**src/rtl/bf_sequencer.sv**
```systemverilog
// Brainfuck control sequencer: fetches opcodes, drives the cell ALU select triple,
// handles pointer moves, byte I/O and loops. Optional BF_INSN_COUNT_EN adds insn_count.
module bf_sequencer #(
  parameter int PC_W        = 10,
  parameter int DP_W        = 8,
  parameter int STACK_DEPTH = 16
) (
  input  logic            clk,
  input  logic            rst_n,
  input  logic            start,
  output logic [PC_W-1:0] pc,
  input  logic [7:0]      instr,
  output logic [DP_W-1:0] dp,
  input  logic [7:0]      dmem_rdata,
  output logic            dmem_we,
  output logic [7:0]      dmem_wdata,
  output logic [7:0]      alu_a,
  output logic            nochange,
  output logic            decrement,
  output logic            increment,
  input  logic [7:0]      alu_out,
  output logic            out_valid,
  output logic [7:0]      out_data,
  input  logic            out_ready,
  input  logic            in_valid,
  input  logic [7:0]      in_data,
  output logic            in_ready,
  output logic            halted,
`ifdef BF_INSN_COUNT_EN
  output logic [31:0]     insn_count,
`endif
  output logic            error
);

  localparam int SP_W  = $clog2(STACK_DEPTH + 1);
  localparam int IDX_W = $clog2(STACK_DEPTH);

  typedef enum logic [2:0] {IDLE, RUN, SCAN, HALT, ERROR} state_t;

  state_t          state;
  logic [SP_W-1:0] sp;
  logic [PC_W:0]   depth;
  logic [PC_W-1:0] stack [STACK_DEPTH];

  logic run, op_inc, op_dec, op_out, op_in, op_open, op_close;
  logic cell_zero, stack_full, stack_empty, do_push;
  logic [PC_W-1:0] pc_inc;
  logic [IDX_W-1:0] push_idx, top_idx;

  assign run      = (state == RUN);
  assign op_inc   = run && (instr == 8'h2B);
  assign op_dec   = run && (instr == 8'h2D);
  assign op_out   = run && (instr == 8'h2E);
  assign op_in    = run && (instr == 8'h2C);
  assign op_open  = run && (instr == 8'h5B);
  assign op_close = run && (instr == 8'h5D);

  assign cell_zero   = (dmem_rdata == 8'h00);
  assign stack_full  = (sp == SP_W'(STACK_DEPTH));
  assign stack_empty = (sp == '0);
  assign pc_inc      = pc + PC_W'(1);
  assign push_idx    = IDX_W'(sp);
  assign top_idx     = IDX_W'(sp - SP_W'(1));
  assign do_push     = op_open && !cell_zero && !stack_full;

  // Everything below is decoded straight from state and instr so handshakes drop with reset.
  assign increment  = op_inc;
  assign decrement  = op_dec;
  assign nochange   = !(op_inc || op_dec);
  assign dmem_we    = op_inc || op_dec || (op_in && in_valid);
  assign dmem_wdata = alu_out;
  assign alu_a      = op_in ? in_data : dmem_rdata;
  assign out_valid  = op_out;
  assign out_data   = dmem_rdata;
  assign in_ready   = op_in;

  // NOTE: the return stack is a plain memory with no reset; sp alone defines which entries are live.
  always_ff @(posedge clk) begin
    if (do_push) stack[push_idx] <= pc;
  end

  // NOTE: all sequential state uses non-blocking assignments so every branch sees pre-edge values.
  always_ff @(posedge clk or negedge rst_n) begin
    if (!rst_n) begin
      state  <= IDLE;
      pc     <= '0;
      dp     <= '0;
      sp     <= '0;
      depth  <= '0;
      halted <= 1'b0;
      error  <= 1'b0;
    end else begin
      case (state)
        IDLE: if (start) begin
          state <= RUN;
          pc    <= '0;
        end
        RUN: case (instr)
          8'h3E: begin dp <= dp + DP_W'(1); pc <= pc_inc; end
          8'h3C: begin dp <= dp - DP_W'(1); pc <= pc_inc; end
          8'h2E: if (out_ready) pc <= pc_inc;
          8'h2C: if (in_valid) pc <= pc_inc;
          8'h5B: begin
            if (cell_zero) begin
              depth <= (PC_W+1)'(1);
              pc    <= pc_inc;
              state <= SCAN;
            end else if (stack_full) begin
              state <= ERROR;
              error <= 1'b1;
            end else begin
              sp <= sp + SP_W'(1);
              pc <= pc_inc;
            end
          end
          8'h5D: begin
            if (stack_empty) begin
              state <= ERROR;
              error <= 1'b1;
            end else if (!cell_zero) begin
              pc <= stack[top_idx] + PC_W'(1);
            end else begin
              sp <= sp - SP_W'(1);
              pc <= pc_inc;
            end
          end
          8'h00: begin
            state  <= HALT;
            halted <= 1'b1;
          end
          default: pc <= pc_inc;
        endcase
        SCAN: case (instr)
          8'h5B: begin depth <= depth + (PC_W+1)'(1); pc <= pc_inc; end
          8'h5D: begin
            if (depth == (PC_W+1)'(1)) state <= RUN;
            else depth <= depth - (PC_W+1)'(1);
            pc <= pc_inc;
          end
          8'h00: begin
            state <= ERROR;
            error <= 1'b1;
          end
          default: pc <= pc_inc;
        endcase
        default: ;  // HALT and ERROR are sticky until reset
      endcase
    end
  end

`ifdef BF_INSN_COUNT_EN
  logic retire;
  // A RUN opcode retires whenever pc moves; stalls, faults and the halt opcode do not.
  assign retire = run && (op_out   ? out_ready :
                          op_in    ? in_valid :
                          op_open  ? (cell_zero || !stack_full) :
                          op_close ? !stack_empty :
                          (instr != 8'h00));

  always_ff @(posedge clk or negedge rst_n) begin
    if (!rst_n) insn_count <= '0;
    else if (retire && (insn_count != 32'hFFFF_FFFF)) insn_count <= insn_count + 32'd1;
  end
`endif

endmodule

```
**config.mk**
```make
export PLATFORM = ihp-sg13g2
export DESIGN_NAME = bf_sequencer
export DESIGN_NICKNAME = d
export VERILOG_FILES = /design/src/rtl/bf_sequencer.sv
export SDC_FILE = /design/constraint.sdc
export NUM_CORES = 1
export LEC_CHECK = 0
export BUFFER_PORTS_ARGS = -buffer_cell sg13g2_buf_2
export CORE_MARGIN = 20
export CORE_UTILIZATION = 50
export CTS_CLUSTER_DIAMETER = 120
export DETAILED_ROUTE_END_ITERATION = 8
export HOLD_SLACK_MARGIN = 0.05
export PLACE_DENSITY = 0.69
export SLEW_MARGIN = 15
export SYNTH_ARGS = -nofsm -noshare
export SYNTH_HDL_FRONTEND = slang
export SYNTH_SLANG_ARGS = --single-unit
```
**constraint.sdc**
```tcl
create_clock -name clk -period 3.95 [get_ports clk]
set_input_delay 0.5925 -clock clk [delete_from_list [all_inputs] [get_ports clk]]
set_output_delay 0.5925 -clock clk [all_outputs]
set_load 0.03 [all_outputs]
```
**ihp-sg13g2_excerpts/config.mk**
```make
# Excerpt of ihp-sg13g2/config.mk
# A value set with ?= is a default, which the design's own settings replace.
export DONT_USE_CELLS += \
sg13g2_lgcp_1 \
sg13g2_sighold \
sg13g2_slgcp_1 \
sg13g2_dfrbp_2
export IO_PLACER_V ?= Metal2
export IO_PLACER_H ?= Metal3
export MIN_ROUTING_LAYER    ?= Metal2
export MAX_ROUTING_LAYER    ?= Metal5
```
**ihp-sg13g2_excerpts/tech.lef**
```lef
# Excerpt of ihp-sg13g2/lef/sg13g2_tech.lef
LAYER Metal1
  TYPE ROUTING ;
  DIRECTION HORIZONTAL ;
  PITCH 0.42 ;
  WIDTH 0.16 ;
END Metal1
LAYER Metal2
  TYPE ROUTING ;
  DIRECTION VERTICAL ;
  PITCH 0.48 ;
  WIDTH 0.20 ;
END Metal2
LAYER Metal3
  TYPE ROUTING ;
  DIRECTION HORIZONTAL ;
  PITCH 0.42 ;
  WIDTH 0.20 ;
END Metal3
LAYER Metal4
  TYPE ROUTING ;
  DIRECTION VERTICAL ;
  PITCH 0.48 ;
  WIDTH 0.20 ;
END Metal4
LAYER Metal5
  TYPE ROUTING ;
  DIRECTION HORIZONTAL ;
  PITCH 0.42 ;
  WIDTH 0.20 ;
END Metal5
# Excerpt of ihp-sg13g2/lef/sg13g2_stdcell.lef
SITE CoreSite
  CLASS CORE ;
  SIZE 0.48 BY 3.78 ;
END CoreSite
```
**ihp-sg13g2_excerpts/setRC.tcl**
```tcl
# Excerpt of ihp-sg13g2/setRC.tcl
# Resistance in kohm and capacitance in pF, per um of wire. Final timing uses extracted values instead.
set_layer_rc -layer Metal2 -resistance 2.53519E-03 -capacitance 1.69121E-04
set_layer_rc -layer Metal3 -resistance 1.54329E-03 -capacitance 1.82832E-04
set_layer_rc -layer Metal4 -resistance 6.31424E-04 -capacitance 1.66454E-04
set_layer_rc -layer Metal5 -resistance 6.84051E-04 -capacitance 8.57431E-05
set_wire_rc -signal -resistance 2.07259E-03 -capacitance 1.73072E-04
set_wire_rc -clock -resistance 2.48603E-03 -capacitance 1.44812E-04
```
**ihp-sg13g2_excerpts/cells.lib**
```liberty
/* Parts of the Liberty data used for synthesis and timing (excerpt, values as in the source). It
   holds, for a selection of cell families, the type with the most total area after synthesis. Some
   cells of the worst setup path after layout are included. Delay tables are given for some arcs of
   that path, cut to the rows and columns near its slews and loads. Where several tables fit an
   arc's edges, the slowest sets its delay; tables that set no delay on this path are left out. The
   other tables are samples, cut to their first index points. Other cells, attributes and tables are
   omitted. */
/* ihp-sg13g2/lib/sg13g2_stdcell_typ_1p20V_25C.lib */
library (sg13g2_stdcell_typ_1p20V_25C) {
  delay_model : table_lookup;
  capacitive_load_unit (1,pf);
  leakage_power_unit : "1pW";
  time_unit : "1ns";
  voltage_unit : "1V";
  input_threshold_pct_fall : 50;
  input_threshold_pct_rise : 50;
  nom_temperature : 25;
  nom_voltage : 1.2;
  output_threshold_pct_fall : 50;
  output_threshold_pct_rise : 50;
  slew_lower_threshold_pct_fall : 20;
  slew_lower_threshold_pct_rise : 20;
  slew_upper_threshold_pct_fall : 80;
  slew_upper_threshold_pct_rise : 80;
  operating_conditions (sg13g2_stdcell_typ_1p20V_25C) {
    process : 1;
    temperature : 25;
    voltage : 1.2;
  }
  power_lut_template (POWER_7x7ds1) {
    variable_1 : input_transition_time;
    variable_2 : total_output_net_capacitance;
  }
  lu_table_template (TIMING_DELAY_7x7ds1) {
    variable_1 : input_net_transition;
    variable_2 : total_output_net_capacitance;
  }
  power_lut_template (passive_POWER_7x1ds1) {
    variable_1 : input_transition_time;
  }
  cell (sg13g2_and2_1) {
    area : 9.072;
    pin (X) {
      direction : "output";
      function : "(A*B)";
      timing () {
        related_pin : "B";
        timing_sense : positive_unate;
        timing_type : combinational;
        cell_rise (TIMING_DELAY_7x7ds1) {
          index_1 ("0.0966, 0.174, 0.3294, 0.6408");
          index_2 ("0.001, 0.0234");
          values ( \
            "0.101782, 0.171414", \
            "0.12286, 0.19369", \
            "0.153264, 0.226618", \
            "0.194895, 0.275986" \
          );
        }
      }
    }
    pin (A) {
      direction : "input";
      capacitance : 0.00254256;
      rise_capacitance : 0.00254437;
      fall_capacitance : 0.00254074;
    }
    pin (B) {
      direction : "input";
      capacitance : 0.00253612;
      rise_capacitance : 0.0025895;
      fall_capacitance : 0.00248274;
    }
  }
  cell (sg13g2_buf_1) {
    area : 7.2576;
    cell_leakage_power : 110.317;
    pin (X) {
      direction : "output";
      function : "A";
    }
    pin (A) {
      direction : "input";
      capacitance : 0.00226339;
      rise_capacitance : 0.00229273;
      fall_capacitance : 0.00223405;
    }
  }
  cell (sg13g2_buf_2) {
    area : 9.072;
    pin (X) {
      direction : "output";
      function : "A";
      timing () {
        related_pin : "A";
        timing_sense : positive_unate;
        timing_type : combinational;
        cell_fall (TIMING_DELAY_7x7ds1) {
          index_1 ("0.0186, 0.0966");
          index_2 ("0.001, 0.0468");
          values ( \
            "0.0610477, 0.122568", \
            "0.0973287, 0.160149" \
          );
        }
      }
    }
    pin (A) {
      direction : "input";
      capacitance : 0.00261926;
      rise_capacitance : 0.002663;
      fall_capacitance : 0.00257552;
    }
  }
  cell (sg13g2_dfrbpq_1) {
    area : 48.9888;
    cell_leakage_power : 510.516;
    pin (Q) {
      direction : "output";
      function : "IQ";
      timing () {
        related_pin : "CLK";
        timing_sense : non_unate;
        timing_type : rising_edge;
        cell_rise (TIMING_DELAY_7x7ds1) {
          index_1 ("0.0186, 0.0966");
          index_2 ("0.0234, 0.039");
          values ( \
            "0.221556, 0.264872", \
            "0.259702, 0.303134" \
          );
        }
      }
    }
    pin (CLK) {
      direction : "input";
      capacitance : 0.00276968;
      rise_capacitance : 0.00296935;
      fall_capacitance : 0.00253673;
      internal_power () {
        rise_power (passive_POWER_7x1ds1) {
          index_1 ("0.0186, 0.0966, 0.174");
          values ( \
            "0.0110468, 0.0106605, 0.0106869" \
          );
        }
      }
    }
    pin (D) {
      direction : "input";
      capacitance : 0.00141962;
      rise_capacitance : 0.00140953;
      fall_capacitance : 0.00142972;
    }
    pin (RESET_B) {
      direction : "input";
      capacitance : 0.00508666;
      rise_capacitance : 0.00509659;
      fall_capacitance : 0.00507838;
    }
    ff (IQ,IQN) {
      clear : "RESET_B'";
      clocked_on : "CLK";
      next_state : "D";
    }
  }
  cell (sg13g2_mux2_1) {
    area : 18.144;
    cell_leakage_power : 246.339;
    pin (X) {
      direction : "output";
      function : "(!S*A0)+(S*A1)";
      timing () {
        related_pin : "S";
        timing_sense : negative_unate;
        timing_type : combinational;
        when : "(A0 * !A1)";
        cell_fall (TIMING_DELAY_7x7ds1) {
          index_1 ("0.174, 0.3294");
          index_2 ("0.001, 0.0234");
          values ( \
            "0.193266, 0.259153", \
            "0.223782, 0.289763" \
          );
        }
      }
      internal_power () {
        related_pin : "S";
        rise_power (POWER_7x7ds1) {
          index_1 ("0.0186, 0.0966");
          index_2 ("0.001, 0.0234");
          values ( \
            "0.00907677, 0.00945737", \
            "0.00898543, 0.00934673" \
          );
        }
      }
    }
    pin (A0) {
      direction : "input";
      capacitance : 0.00278055;
      rise_capacitance : 0.00282301;
      fall_capacitance : 0.00273808;
    }
    pin (A1) {
      direction : "input";
      capacitance : 0.00288461;
      rise_capacitance : 0.0029269;
      fall_capacitance : 0.00284232;
    }
    pin (S) {
      direction : "input";
      capacitance : 0.00505031;
      rise_capacitance : 0.00509659;
      fall_capacitance : 0.00500403;
    }
  }
  cell (sg13g2_nand2b_1) {
    area : 9.072;
    pin (Y) {
      direction : "output";
      function : "!(!A_N*B)";
      timing () {
        related_pin : "B";
        timing_sense : negative_unate;
        timing_type : combinational;
        cell_fall (TIMING_DELAY_7x7ds1) {
          index_1 ("0.0186, 0.0966");
          index_2 ("0.001, 0.0234");
          values ( \
            "0.0378554, 0.132506", \
            "0.0611691, 0.167966" \
          );
        }
      }
    }
    pin (A_N) {
      direction : "input";
      capacitance : 0.00224218;
      rise_capacitance : 0.0022721;
      fall_capacitance : 0.00221226;
    }
    pin (B) {
      direction : "input";
      capacitance : 0.00302537;
      rise_capacitance : 0.00314371;
      fall_capacitance : 0.00290704;
    }
  }
  cell (sg13g2_nor2b_2) {
    area : 12.7008;
    pin (Y) {
      direction : "output";
      function : "!(A+!B_N)";
      timing () {
        related_pin : "B_N";
        timing_sense : positive_unate;
        timing_type : combinational;
        cell_rise (TIMING_DELAY_7x7ds1) {
          index_1 ("0.0186, 0.0966, 0.174");
          index_2 ("0.001, 0.0468");
          values ( \
            "0.0785573, 0.213982", \
            "0.116584, 0.252127", \
            "0.14183, 0.278166" \
          );
        }
      }
    }
    pin (A) {
      direction : "input";
      capacitance : 0.00567165;
      rise_capacitance : 0.00582798;
      fall_capacitance : 0.00551533;
    }
    pin (B_N) {
      direction : "input";
      capacitance : 0.00268047;
      rise_capacitance : 0.00272502;
      fall_capacitance : 0.00263592;
    }
  }
}
```
* Use of the excerpt's cells after synthesis
** Instances and area
- dfrbpq_1 :: number 199, area 9748.8 µm²
- mux2_1 :: number 202, area 3665.1 µm²
- buf_1 :: number 56, area 406.4 µm²
- nand2b_1 :: number 21, area 190.5 µm²
- buf_2 :: number 20, area 181.4 µm²
- and2_1 :: number 18, area 163.3 µm²
- nor2b_2 :: number 3, area 38.1 µm²
- types not in the excerpt (30) :: number 449, area 5535.1 µm²
- all cells :: number 968, area 19928.8 µm²

* Slew, load and delay along the final worst setup path
Extracted parasitics: loads include the wires, and delays are computed at the effective capacitance, not at the whole load.
** Start of the path
- Path type :: register to output
- Clock arrival at the launching flip-flop :: 0.3657 ns
** Arcs
- dfrbpq_1 :: timing arc CLK->Q, edges rise->rise, wire delay to the input 0.0000 ns, input slew 0.0294 ns, fanout 7, load 0.0333 pF, arc delay 0.2540 ns, output arrival 0.6197 ns
- nor2b_2 :: timing arc B_N->Y, edges rise->rise, wire delay to the input 0.0003 ns, input slew 0.1403 ns, fanout 3, load 0.0125 pF, arc delay 0.1649 ns, output arrival 0.7849 ns
- nand2b_1 :: timing arc B->Y, edges rise->fall, wire delay to the input 0.0001 ns, input slew 0.0721 ns, fanout 2, load 0.0077 pF, arc delay 0.0847 ns, output arrival 0.8697 ns
- nor4_1 :: timing arc B->Y, edges fall->rise, wire delay to the input 0.0001 ns, input slew 0.0610 ns, fanout 3, load 0.0103 pF, arc delay 0.2353 ns, output arrival 1.1051 ns
- and2_1 :: timing arc B->X, edges rise->rise, wire delay to the input 0.0001 ns, input slew 0.2354 ns, fanout 3, load 0.0139 pF, arc delay 0.1762 ns, output arrival 1.2813 ns
- buf_1 :: timing arc A->X, edges rise->rise, wire delay to the input 0.0001 ns, input slew 0.0704 ns, fanout 8, load 0.0495 pF, arc delay 0.2100 ns, output arrival 1.4914 ns
- mux2_1 :: timing arc S->X, edges rise->fall, wire delay to the input 0.0005 ns, input slew 0.2061 ns, fanout 1, load 0.0053 pF, arc delay 0.2122 ns, output arrival 1.7041 ns
- buf_2 :: timing arc A->X, edges fall->fall, wire delay to the input 0.0001 ns, input slew 0.0405 ns, fanout 1, load 0.0351 pF, arc delay 0.1169 ns, output arrival 1.8210 ns
** At the end point
- Arrival time :: 1.8217 ns
- Required time :: 3.3575 ns
- Path slack :: 1.5358 ns

==> results.py <==
metrics = {
    "run_status": {
        "status": "finished, violations left",
        "violations": "fanout limit",
    },
    "global_routing": {
        "grt_pass1_vias": 8022,
        "antenna_found_initial": 0,
        "overflow": 0,
        "grt_use_total_pct": 8.06,
        "grt_pass1_wl_um": 54500,
        "grt_max_degree": 17,
    },
    "floorplanning": {
        "rows": 52,
        "tap_cells": 0,
        "dieArea_sq_um": 57400,
        "die_y_um": 240,
        "io_pins": 87,
        "design.core.area_sq_um": 39200,
        "die_x_um": 240,
        "start_util_pct": 50.9,
    },
    "clock_tree": {
        "cts_tree": "built",
        "clock_path_buffers": 3,
        "insertion_delay_ns": 0.38,
        "hold_buffers": 0,
        "cts.clk_slew.worst_paths_ns": 0.03,
        "cts_setup_buffers": 0,
        "cts_root_buf": "buf_8",
        "cts_resized": 0,
        "htreeDepth": 5,
        "numCtsBuffers": 49,
        "clock_sinks": 199,
    },
    "timing": {
        "rsz0062_at_grt": "false",
        "maxSlewHeadroom_pct": 84.4,
        "worst_pin_slew_ns": 0.391,
        "finalWorstSetupSlack_ns": 1.54,
        "drv_fanout": 1,
        "fin_crit_ns": 2.41,
        "period_share_pct": 61.1,
        "fmax_ghz": 0.414,
        "tns_ns": 0,
        "fin_skew_ns": 0.0164,
        "setup_violations": 0,
        "maxSlewViolCount": 0,
        "hold_viol_final": 0,
    },
    "worst_setup_path": {
        "cp_max_fo": 8,
        "worstSetupPathType": "flip-flop to output port",
        "cp-start-kind": "flip-flop",
        "critPathArrivalTime_ns": 1.82,
        "path_cells": "nor2b_2, nand2b_1, nor4_1, and2_1, buf_1, mux2_1, buf_2",
        "path_delay_family": "simple AND/OR/NAND/NOR gates",
        "cp.required_ns": 3.36,
        "crit_slowest_cell": "dfrbpq_1",
        "crit_buf_inv": 2,
        "cp-end-kind": "output port",
        "slowest_delay_ns": 0.25,
    },
    "flow_run": {
        "drv_cap": 0,
    },
    "layout": {
        "final_area_sq_um": 22500,
        "finalNetCount": 1263,
        "seqCellArea_sq_um": 9750,
        "fin_cells": 1231,
        "multiInputGateArea_sq_um": 8750,
        "syn_to_final_growth_pct": 13.1,
        "fillerInstances": 1956,
        "drive_above_1_share_pct": 11.6,
        "n_antenna_cell": 0,
    },
    "synthesis": {
        "avgSynthCellArea_sq_um": 20.6,
        "netlist_instances": 968,
        "syn-cell-area_sq_um": 19900,
        "ys_top_cells_by_count": "mux2_1 (202), dfrbpq_1 (199), buf_1 (56)",
        "ys_seq_elements": 199,
        "yosysTopAreaCell": "dfrbpq_1",
        "synthTopCellsByArea": "dfrbpq_1 (49%), mux2_1 (18%), mux4_1 (4.4%)",
        "synth_warnings": 1,
        "ys_types": 37,
        "ys_seq_area_share_pct": 48.9,
        "yosysMostFrequentCell": "mux2_1",
        "synth_top_flop_cell": "dfrbpq_1",
        "synth_top_area_share_pct": 48.9,
    },
    "pwr": {
        "p_per_area_nw_per_um2": 225,
        "p_total_mw": 5.08,
        "vdd_drop_max_uv": 3360,
        "p_leak_nw": 1180,
    },
    "place": {
        "hpwl_um": 27000,
        "finalWeightedCongestion": 0.548,
        "pre_cts_ws_ns": 1.55,
        "port_buffers": 70,
        "placed_area_sq_um": 21000,
        "placedCellCount": 1175,
    },
    "route": {
        "drt_iter0_markers": 447,
        "vias": 7529,
        "route.detailed.drc": 0,
        "drt_first_pass_iters": 5,
        "finalWirelength_um": 34900,
        "vias_per_cell": 6.12,
        "wire_per_inst_um": 28.3,
        "ant_nets": 0,
    },
    "min_path": {
        "min-delay-path-class": "flip-flop to flip-flop",
    },
}
where the power goes:
| part | internal (mW) | switching, mW |
|---|---|---|
| Sequential | 2.77 | 0.0250 |
| Clock | 1.21 | 0.620 |
| Combinational | 0.166 | 0.284 |
| Total | 4.14 | 0.929 |
worst register-to-register path: cells and delay by family (launching register included):
| kind | cells | stage delay, ns |
|---|---|---|
| muxes | 2 | 0.39 |
| and+or+nand+nor | 4 | 0.68 |
| xor gates and xnor gates | 1 | 0.10 |
| buffers and inverters | 3 | 0.68 |
| DFF | 1 | 0.25 |
| AOI/OAI and AO/OA | 1 | 0.09 |
cells by family (layout without fill, tap and decap cells):
kind of cell,after synthesis,after routing,share of synthesized area (%)
DFF,199,199,48.9
AOI/OAI and AO/OA,92,92,4.52
xor gates and xnor gates,33,33,2.40
other,1,160,0.0364
and+or+nand+nor,298,298,14.2
buffers and inverters,120,224,7.13
muxes,225,225,22.8
registers in the layout (all words and copies together) (netlist names):
name and cells:
stack 160, sp 5, depth 11, halted 1
pc 10, error 1, state 3, dp 8
through the flow:
stage | hold WS, ns | utilization (%)
after global routing | 0.290 | 57.6
after floorplan | 0.297 | -
after global placement | 0.271 | 53.6
after detailed placement | 0.273 | 53.6
after CTS | 0.281 | 57.6
final | 0.277 | 57.6
placed cells by master (no fill, tap or decap), types with 5 or more instances in the layout:
cell      count
and2_1       18
dfrbpq_1    199
a21o_1        6
a21oi_1      25
buf_8        33
mux4_1       23
nor4_2        5
o21ai_1      42
or4_1         6
buf_2        72
nand3_1      24
a22oi_1      16
nand2_1      35
nor2_1       54
tiehi       160
inv_1        18
nand3b_1      9
xor2_1       17
nand2b_1     21
nor3_1       37
and4_1        5
mux2_1      202
or3_1        10
and3_1        6
xnor2_1      16
buf_1        85
nand4_1       7
nor4_1       13
nor2b_1      22
or2_1         9
nor2_2       12
buf_16       16
metal layers:
metal / vias up / track usage, % / wire [um]
Metal1: 3951 / - / -
Metal2: 3470 / 18.8 / 17300
Metal3: 108 / 13.9 / 16900
Metal4: 0 / 0.0301 / 674
Metal5: - / 0 / 0
area by class of cell:
class / count / share of cell area [%]
tie: 160 / 5.15
multi-input combinational: 648 / 38.8
timing repair buffer: 157 / 5.64
clock buffer: 49 / 6.67
sequential: 199 / 43.3
inverter: 11 / 0.266
clock inverter: 7 / 0.169
worst paths after layout:
check / slack (ns) / depth (start not counted) / startpoint / end
max in group asynchronous: 2.98 / 3 / rst_n / state[0]
setup / recovery: 1.54 / 7 / state[0] / alu_a[2]
min in group asynchronous: 0.40 / 1 / rst_n / dp[5]
hold / removal: 0.28 / 2 / halted / halted
hold reg to reg: 0.28 / 2 / halted / halted
setup reg to reg: 1.63 / 11 / sp[1] / pc[9]
Note: power is estimated with default switching activity, not from simulation.
